### config.mk
export PLATFORM = asap7
export DESIGN_NAME = sd_init_ctrl
export DESIGN_NICKNAME = d
export VERILOG_FILES = /design/src/rtl/sd_init_ctrl.sv
export SDC_FILE = /design/constraint.sdc
export NUM_CORES = 1
export LEC_CHECK = 0
export ABC_AREA = 1
export BUFFER_PORTS_ARGS = -buffer_cell BUFx2_ASAP7_75t_R
export CAP_MARGIN = 5
export CORE_ASPECT_RATIO = 1.25
export CORE_MARGIN = 1
export CORE_UTILIZATION = 65
export CORNER = BC
export CTS_BUF_LIST = BUFx4_ASAP7_75t_R BUFx8_ASAP7_75t_R BUFx16f_ASAP7_75t_R
export DETAILED_ROUTE_END_ITERATION = 6
export HOLD_SLACK_MARGIN = 8.0
export MAX_ROUTING_LAYER = M5
export PLACE_DENSITY_LB_ADDON = 0.15
export SLEW_MARGIN = 10
export SYNTH_ARGS = -nofsm -noshare
export SYNTH_HDL_FRONTEND = slang
export SYNTH_SLANG_ARGS = --single-unit
### constraint.sdc
# times in ps, capacitances in fF
create_clock -name CLK -period 571 [get_ports CLK]
set_input_delay 85.65 -clock CLK [delete_from_list [all_inputs] [get_ports CLK]]
set_output_delay 85.65 -clock CLK [all_outputs]
set_load 0.5 [all_outputs]
### src/rtl/sd_init_ctrl.sv
// rtl/sd_init_ctrl.sv - SPI-mode SD card initialisation sequencer (CMD0..CMD59).
// Optional macro SD_OCR_READ_EN adds the CMD58 OCR read and drives HC from OCR bit 30.
module sd_init_ctrl #(
  parameter int DIV_INIT     = 100,
  parameter int DIV_FAST     = 2,
  parameter int POWERUP_CLKS = 80,
  parameter int RESP_TIMEOUT = 64,
  parameter int CMD_RETRIES  = 4,
  parameter int ACMD41_POLLS = 1024
) (
  input  logic       CLK,
  input  logic       RST,
  input  logic       START,
  input  logic       DO,
  output logic       SCLK,
  output logic       DI,
  output logic       CS,
  output logic       OK,
  output logic       ERR,
  output logic [2:0] ERR_CODE,
  output logic       HC
);

  typedef enum logic [2:0] {IDLE, POWERUP, SEND, WAIT_RESP, RECV, GAP, DONE, FAIL} state_t;

  localparam logic [2:0] STEP_CMD0   = 3'd1;
  localparam logic [2:0] STEP_CMD8   = 3'd2;
  localparam logic [2:0] STEP_CMD55  = 3'd3;
  localparam logic [2:0] STEP_ACMD41 = 3'd4;
  localparam logic [2:0] STEP_CMD58  = 3'd5;
  localparam logic [2:0] STEP_CMD59  = 3'd6;

  localparam logic [15:0] DIV_INIT_LAST = 16'(DIV_INIT - 1);
  localparam logic [15:0] DIV_FAST_LAST = 16'(DIV_FAST - 1);
  localparam logic [15:0] PU_LAST       = 16'(POWERUP_CLKS - 1);
  localparam logic [15:0] TMO_LAST      = 16'(RESP_TIMEOUT - 1);
  localparam logic [15:0] POLL_LAST     = 16'(ACMD41_POLLS - 1);
  localparam logic [7:0]  RETRY_LAST    = 8'(CMD_RETRIES - 1);

  state_t      state, state_n;
  logic [2:0]  step, step_n, next_step, err_code, err_code_n;
  logic [15:0] cnt, cnt_n, poll, poll_n, div_cnt, div_last, rx_last;
  logic [7:0]  retry, retry_n, r1;
  logic [47:0] shift, shift_n;
  logic [39:0] rx, rx_n;
  logic        tmo, tmo_n, do_s, sclk_q;
  logic        running, tick, rise, fall, resp_long, resp_good, resp_busy;

  function automatic logic [47:0] frame_of(input logic [2:0] s);
    case (s)
      STEP_CMD0:   return 48'h40_0000_0000_95;
      STEP_CMD8:   return 48'h48_0000_01AA_87;
      STEP_CMD55:  return 48'h77_0000_0000_65;
      STEP_ACMD41: return 48'h69_4000_0000_77;
      STEP_CMD58:  return 48'h7A_0000_0000_FD;
      STEP_CMD59:  return 48'h7B_0000_0000_91;
      default:     return 48'hFFFF_FFFF_FFFF;
    endcase
  endfunction

  // Every protocol action happens on an SCLK edge event derived from the divider.
  assign running  = (state != IDLE) && (state != FAIL);
  assign div_last = (state == DONE) ? DIV_FAST_LAST : DIV_INIT_LAST;
  assign tick     = running && (div_cnt >= div_last);
  assign rise     = tick && !sclk_q;
  assign fall     = tick && sclk_q;

  assign resp_long = (step == STEP_CMD8) || (step == STEP_CMD58);
  assign rx_last   = resp_long ? 16'd39 : 16'd7;
  assign r1        = resp_long ? rx[39:32] : rx[7:0];

  always_comb begin
    resp_good = 1'b0;
    resp_busy = 1'b0;
    next_step = step;
    case (step)
      STEP_CMD0: begin
        resp_good = (r1 == 8'h01);
        next_step = STEP_CMD8;
      end
      STEP_CMD8: begin
        resp_good = (r1 == 8'h01) && (rx[11:8] == 4'h1) && (rx[7:0] == 8'hAA);
        next_step = STEP_CMD55;
      end
      STEP_CMD55: begin
        resp_good = (r1 == 8'h00) || (r1 == 8'h01);
        next_step = STEP_ACMD41;
      end
      STEP_ACMD41: begin
        resp_good = (r1 == 8'h00);
        resp_busy = (r1 == 8'h01);
`ifdef SD_OCR_READ_EN
        next_step = STEP_CMD58;
`else
        next_step = STEP_CMD59;
`endif
      end
      STEP_CMD58: begin
        resp_good = (r1 == 8'h00);
        next_step = STEP_CMD59;
      end
      STEP_CMD59: resp_good = (r1 == 8'h00);
      default: ;
    endcase
    if (tmo) begin
      resp_good = 1'b0;
      resp_busy = 1'b0;
    end
  end

  always_comb begin
    state_n    = state;
    step_n     = step;
    cnt_n      = cnt;
    retry_n    = retry;
    poll_n     = poll;
    shift_n    = shift;
    rx_n       = rx;
    tmo_n      = tmo;
    err_code_n = err_code;
    case (state)
      IDLE: if (START) begin
        state_n = POWERUP;
        cnt_n   = '0;
      end
      POWERUP: if (fall) begin
        if (cnt == PU_LAST) begin
          state_n = SEND;
          step_n  = STEP_CMD0;
          shift_n = frame_of(STEP_CMD0);
          cnt_n   = '0;
        end else cnt_n = cnt + 16'd1;
      end
      SEND: if (fall) begin
        if (cnt == 16'd47) begin
          state_n = WAIT_RESP;
          cnt_n   = '0;
        end else begin
          shift_n = {shift[46:0], 1'b1};
          cnt_n   = cnt + 16'd1;
        end
      end
      WAIT_RESP: if (fall) begin
        if (!do_s) begin
          state_n = RECV;
          rx_n    = {rx[38:0], 1'b0};
          cnt_n   = 16'd1;
        end else if (cnt == TMO_LAST) begin
          state_n = GAP;
          tmo_n   = 1'b1;
          cnt_n   = '0;
        end else cnt_n = cnt + 16'd1;
      end
      RECV: if (fall) begin
        rx_n = {rx[38:0], do_s};
        if (cnt == rx_last) begin
          state_n = GAP;
          cnt_n   = '0;
        end else cnt_n = cnt + 16'd1;
      end
      GAP: if (fall) begin
        if (cnt != 16'd7) cnt_n = cnt + 16'd1;
        else begin
          cnt_n   = '0;
          tmo_n   = 1'b0;
          state_n = SEND;
          if (resp_good) begin
            retry_n = '0;
            if (step == STEP_ACMD41) poll_n = '0;
            if (step == STEP_CMD59) state_n = DONE;
            else begin
              step_n  = next_step;
              shift_n = frame_of(next_step);
            end
          end else if (resp_busy) begin
            // Busy card: repoll from CMD55; only the poll budget accumulates.
            retry_n = '0;
            if (poll == POLL_LAST) begin
              state_n    = FAIL;
              err_code_n = STEP_ACMD41;
            end else begin
              poll_n  = poll + 16'd1;
              step_n  = STEP_CMD55;
              shift_n = frame_of(STEP_CMD55);
            end
          end else if (retry == RETRY_LAST) begin
            state_n    = FAIL;
            err_code_n = step;
          end else begin
            retry_n = retry + 8'd1;
            shift_n = frame_of(step);
          end
        end
      end
      default: ;
    endcase
  end

  always_ff @(posedge CLK) begin
    if (RST) begin
      state    <= IDLE;
      step     <= '0;
      cnt      <= '0;
      retry    <= '0;
      poll     <= '0;
      shift    <= '1;
      rx       <= '0;
      tmo      <= 1'b0;
      err_code <= '0;
      do_s     <= 1'b1;
      div_cnt  <= '0;
      sclk_q   <= 1'b0;
    end else begin
      state    <= state_n;
      step     <= step_n;
      cnt      <= cnt_n;
      retry    <= retry_n;
      poll     <= poll_n;
      shift    <= shift_n;
      rx       <= rx_n;
      tmo      <= tmo_n;
      err_code <= err_code_n;
      if (rise) do_s <= DO;
      if (!running) begin
        div_cnt <= '0;
        sclk_q  <= 1'b0;
      end else if (tick) begin
        div_cnt <= '0;
        sclk_q  <= ~sclk_q;
      end else div_cnt <= div_cnt + 16'd1;
    end
  end

`ifdef SD_OCR_READ_EN
  logic hc_q;
  always_ff @(posedge CLK) begin
    if (RST) hc_q <= 1'b0;
    else if (state == GAP && fall && cnt == 16'd7 && step == STEP_CMD58 && resp_good)
      hc_q <= rx[30];
  end
  assign HC = hc_q;
`else
  assign HC = 1'b0;
`endif

  assign SCLK     = sclk_q;
  assign CS       = !((state == SEND) || (state == WAIT_RESP) || (state == RECV));
  assign DI       = (state == SEND) ? shift[47] : 1'b1;
  assign OK       = (state == DONE);
  assign ERR      = (state == FAIL);
  assign ERR_CODE = err_code;

endmodule
# Word level (Yosys, flattened, before mapping)
# Cells that the tools add are included.
# word_totals
out_inout_bits,9
wordCells,193
register_bits,156
# op_classes
n_lt_le_gt_ge,1
addsub,4
n_mux,83
reduce_logical,35
eq_ne,54
bitwise_logic,4
# ops
cell,count
case mux 48 bit (6 select lines),2
two-way mux 48 bit,11
two-way mux 16 bit,16
case mux 48 bit (3 select lines),1
two-way mux 40 bit,3
case mux 16 bit (6 select lines),1
two-way mux 3 bit,28
case mux 40 bit (2 select lines),1
"adder 16 x 1 -> 16 bit, second input constant",3
"equality test 16 x 6 -> 1 bit, second input constant",2
two-way mux 8 bit,4
"equality test 3 bit, second input constant",10
"inequality test 2 bit, second input constant",15
"equality test 3 x 2 -> 1 bit, second input constant",6
"inequality test 3 bit, second input constant",6
case mux 3 bit (6 select lines),1
AND reduction 6 bit,3
"equality test 16 x 10 -> 1 bit, second input constant",1
equality test 16 x 6 -> 1 bit,1
"equality test 16 x 7 -> 1 bit, second input constant",1
>= comparator 16 x 7 -> 1 bit,1
"inequality test 16 x 3 -> 1 bit, second input constant",1
case mux 3 bit (4 select lines),1
AND reduction 12 bit,1
29 further kinds,61

# Logic depth before layout (Yosys ltp)
# logic_depth
ltp_word,12
depth_mapped,15
depth_no_buf,13

# Worst setup path before layout
# No wires, ideal clock.
# synth_timing
kind,reg2reg
startpoint,reg step[1]
endpoint,reg poll[11]
setup_ps,15.4
slack_ps,285.4
n_path_buf,1
arrival_time_ps,270.2
synth_period_minus_slack_ps,285.6
stages_incl_launch_ff,14
path_cell_list,DFFHQNx1 BUFx6f INVx5 NAND2x2 NOR2x1 OAI21x1 NAND2x2 NAND2x2 NOR2x1 AOI21x1 NOR2x2 AOI21x1 OAI21x1 NOR2x1
# synth_via
elab_chain_cells,10
elab_cells_between_ends,23
cone_classes,eq/ne (9); mux (6); reduce/logical (8)
# synth_lines
element,line,source
start: declaration,41,"logic [2:0] step, step_n, next_step, err_code, err_code_n;"
start signal: assignment,215,step <= step_n;
equality test 3 x 2 -> 1 bit / equality test 3 bit (equally long branches),"68, 76",
logical OR 1 bit,68,assign resp_long = (step == STEP_CMD8) || (step == STEP_CMD58);
two-way mux 8 bit,70,assign r1 = resp_long ? rx[39:32] : rx[7:0];
equality test 8 x 1 -> 1 bit,--,
logical AND 1 bit (2 in series),82,resp_good = (r1 == 8'h01) && (rx[11:8] == 4'h1) && (rx[7:0] == 8'hAA);
case mux 1 bit (4 select lines),76,case (step)
two-way mux 1 bit,105,if (tmo) begin
inequality test 2 x 1 -> 1 bit (no line) (tied with other cells),--,
AND reduction 6 bit (no line),--,
end signal: assignment,218,poll <= poll_n;
end: declaration,42,"logic [15:0] cnt, cnt_n, poll, poll_n, div_cnt, div_last, rx_last;"
# Several ways; a longest one is shown, not always the timed one.
# A chain may end at the register's enable or synchronous reset.

# Final worst setup path
# layout_timing
startpoint,reg step[2]
endpoint,reg shift[42]
# layout_via
elab_chain_cells,12
elab_cells_between_ends,39
cone_classes,eq/ne (16); mux (15); reduce/logical (8)
# layout_lines
element,line,source
equality test 3 x 2 -> 1 bit / equality test 3 bit (equally long branches),"50, 68, 76",
logical OR 1 bit,68,
two-way mux 8 bit,70,
equality test 8 x 1 -> 1 bit,--,
logical AND 1 bit (2 in series),82,
case mux 1 bit (4 select lines),76,
two-way mux 1 bit,105,
two-way mux 48 bit,167,if (resp_good) begin
two-way mux 48 bit,162,if (cnt != 16'd7) cnt_n = cnt + 16'd1;
two-way mux 48 bit,161,GAP: if (fall) begin
case mux 48 bit (3 select lines),121,case (state)
end signal: assignment,219,shift <= shift_n;
end: declaration,44,"logic [47:0] shift, shift_n;"
# Several ways; a longest one is shown, not always the timed one. The select of a mux whose other input is x is not followed.

==> metrics <==
DR vias 8,638; total track usage 0.129; Worst Setup Start Kind flip-flop; syn avg cell area 0.117 um2; CTS Buffer Depth 2; # setup viols final 0; row cnt 59; # DRC 0; CORE AREA 205 um2; number of clock sinks 155; Iter 0 DRT Violations 269; Final GP Congestion 0.623; WL final 2.12 mm; Max Cap Violations 0; die extent in y 18.1 um; critical path launch point step[2]; worst setup path category reg -> reg; # nets final 1,150; Required @ worst endpoint 643 ps; Cell variety after synth 34; WL M2 855 um; multi-input logic area 77.2 um2; M4 wire length 89 um; vias in the first global route 8,086; Layout Cells excl Fill 1,277; Port Buf Inserts 11; detailed placement HPWL 1.44 mm; Finished Cell Area 144 um2; first-pass GRT wire length 3.59 mm; status finished clean; setup TNS 0 ps; CP max stage delay 73 ps; post-CTS resize count 0; cell family with most CP delay simple AND/OR/NAND/NOR gates; area of the die 270 um2; CP max FO 47; min-delay worst type in -> reg; Worst path slowest cell NOR3x2; CTS hold repair buffers 0; Ports 13; most common cell after layout, fill and taps aside NAND2x1; CTS tree built; CP Cell Sequence INVx5 > NOR2x2 > NAND2x1 > NAND2x1 > OAI21x1 > AOI21x1 > INVx1 > OAI21x1 > AOI21x1 > NOR3x2 > NAND2x1 > NAND2x1; H-tree levels 4; Synth Warn # 1; Reg area 45.2 um2; grt total ovfl 0; Final Power 1.68 mW; Leak 93.4 nW; Worst Setup End Kind flip-flop; post-CTS setup buffer count 0; DRT antenna net count 0; Crit path arrival time 483 ps; clock buffer count from CTS 17; mapped cell area 135 um2; dpl cell area 136 um2; Placed Cells 1,244; achievable frequency 2430 MHz; Clk pin slew, worst setup/hold paths 11 ps; minimum clock period 411 ps; Inserted Diodes 0; actual slew at the worst max-slew pin 209 ps; HP Start DO; reg-to-reg startpoint step[2]; WL M3 1.14 mm; CP bufs+invs 2; largest net degree at the start of global routing 67; Root Buffer BUFx4; post-route clock skew 10.8 ps; CP most frequent cell NAND2x1; share of cells above drive strength 1 0.147; FF+latch count, synth 155; Slew Limit Fails 0; vias per cell 6.76; sequential area share after synthesis 0.335; WL per Instance 1.66 um; Final Hold Viols 0; drt pass-1 iters 3; PwrDens 11,600 nW/um2; Initial Util 0.660; worst vdd ir 3.91 mV; P&R area growth vs syn 6.72%; Fin Hold WS 33.4 ps; Tcrit/Tclk final 0.720; post-synthesis cell count 1,153; most frequent cells in the layout 243 x NAND2x1, 186 x INVx1, 155 x DFFHQNx1; Fillers 1,125; die width 14.9 um; RSZ-0062 raised after global routing false; Clock Latency Late Sink 83 ps; Max-slew headroom 0.347
==> path summary, 6_finish.rpt <==
check / depth (start not counted) / slack (ps) / end
hold / removal: 3 / 33 / do_s
setup reg to reg: 12 / 160 / shift[42]
hold reg to reg: 1 / 40 / retry[1]
setup / recovery: 12 / 160 / shift[42]
==> through the flow <==
stage                     setup slack (ps)  utilization
final                                  160        0.704
after global routing                   150        0.704
after CTS                              177        0.703
after detailed placement               178        0.664
after global placement                 182        0.664
after floorplan                        285            -
==> kinds of logic (layout without fill, tap and decap cells) <==
family	after synthesis	after routing	synth area share
AOI/OAI and AO/OA	280	280	0.231
other	1	10	0.000324
and+or+nand+nor	464	464	0.326
DFF	155	155	0.335
xor gates and xnor gates	11	11	0.0131
buffers and inverters	242	239	0.0948
==> tightest hold or removal path, delay by kind of cell <==
kind          cells  cell delay (ps)
simple gates      2               28
buf+inv           1               11
==> sequential cells by signal, indices dropped and copies added (netlist names) <==
register	cells
ERR_CODE	3
SCLK	1
cnt	16
div_cnt	16
do_s	1
poll	16
retry	8
rx	40
shift	47
state	3
step	3
tmo	1
==> Yosys cell counts (all sizes together) <==
cell type	count	area (um2)
AND2	36	3.15
AND3	52	4.55
AND4	10	1.02
AND5	1	0.117
AO21	60	5.25
AO22	1	0.131
AOI21	105	12.2
AOI211	6	1.05
AOI22	2	0.292
BUF	51	4.29
DFFHQN	155	45.2
INV	191	8.51
NAND2	248	21.9
NAND3	27	4.59
NOR2	75	6.74
NOR3	9	1.44
OA21	15	1.53
OA211	42	4.90
OAI21	48	5.60
OAI22	1	0.146
OR2	2	0.175
OR3	3	0.262
OR4	1	0.102
TIELO	1	0.0437
XOR2	11	1.76
==> layer usage <==
metal	global-route usage	part of all wire	up-vias
M7	-	0	-
M6	-	0	0
M5	0.0216	0.014	0
M4	0.0203	0.042	28
M3	0.218	0.54	225
M2	0.217	0.40	4737
M1	-	-	3648
==> power breakdown <==
group	switching, mW	internal [mW]
clock	0.206	0.352
sequential	0.0379	0.542
combinational	0.356	0.184
total	0.600	1.08
==> area by class of cell <==
class                   count  area share
multi-input cells         755       0.536
flip-flops and latches    155       0.314
inverters                 191      0.0591
clock buffers              22      0.0454
well taps                 118      0.0239
clock inverters            10      0.0103
repair buffers             16     0.00901
tie cells                  10     0.00304
Note: power is estimated with default switching activity, not from simulation.
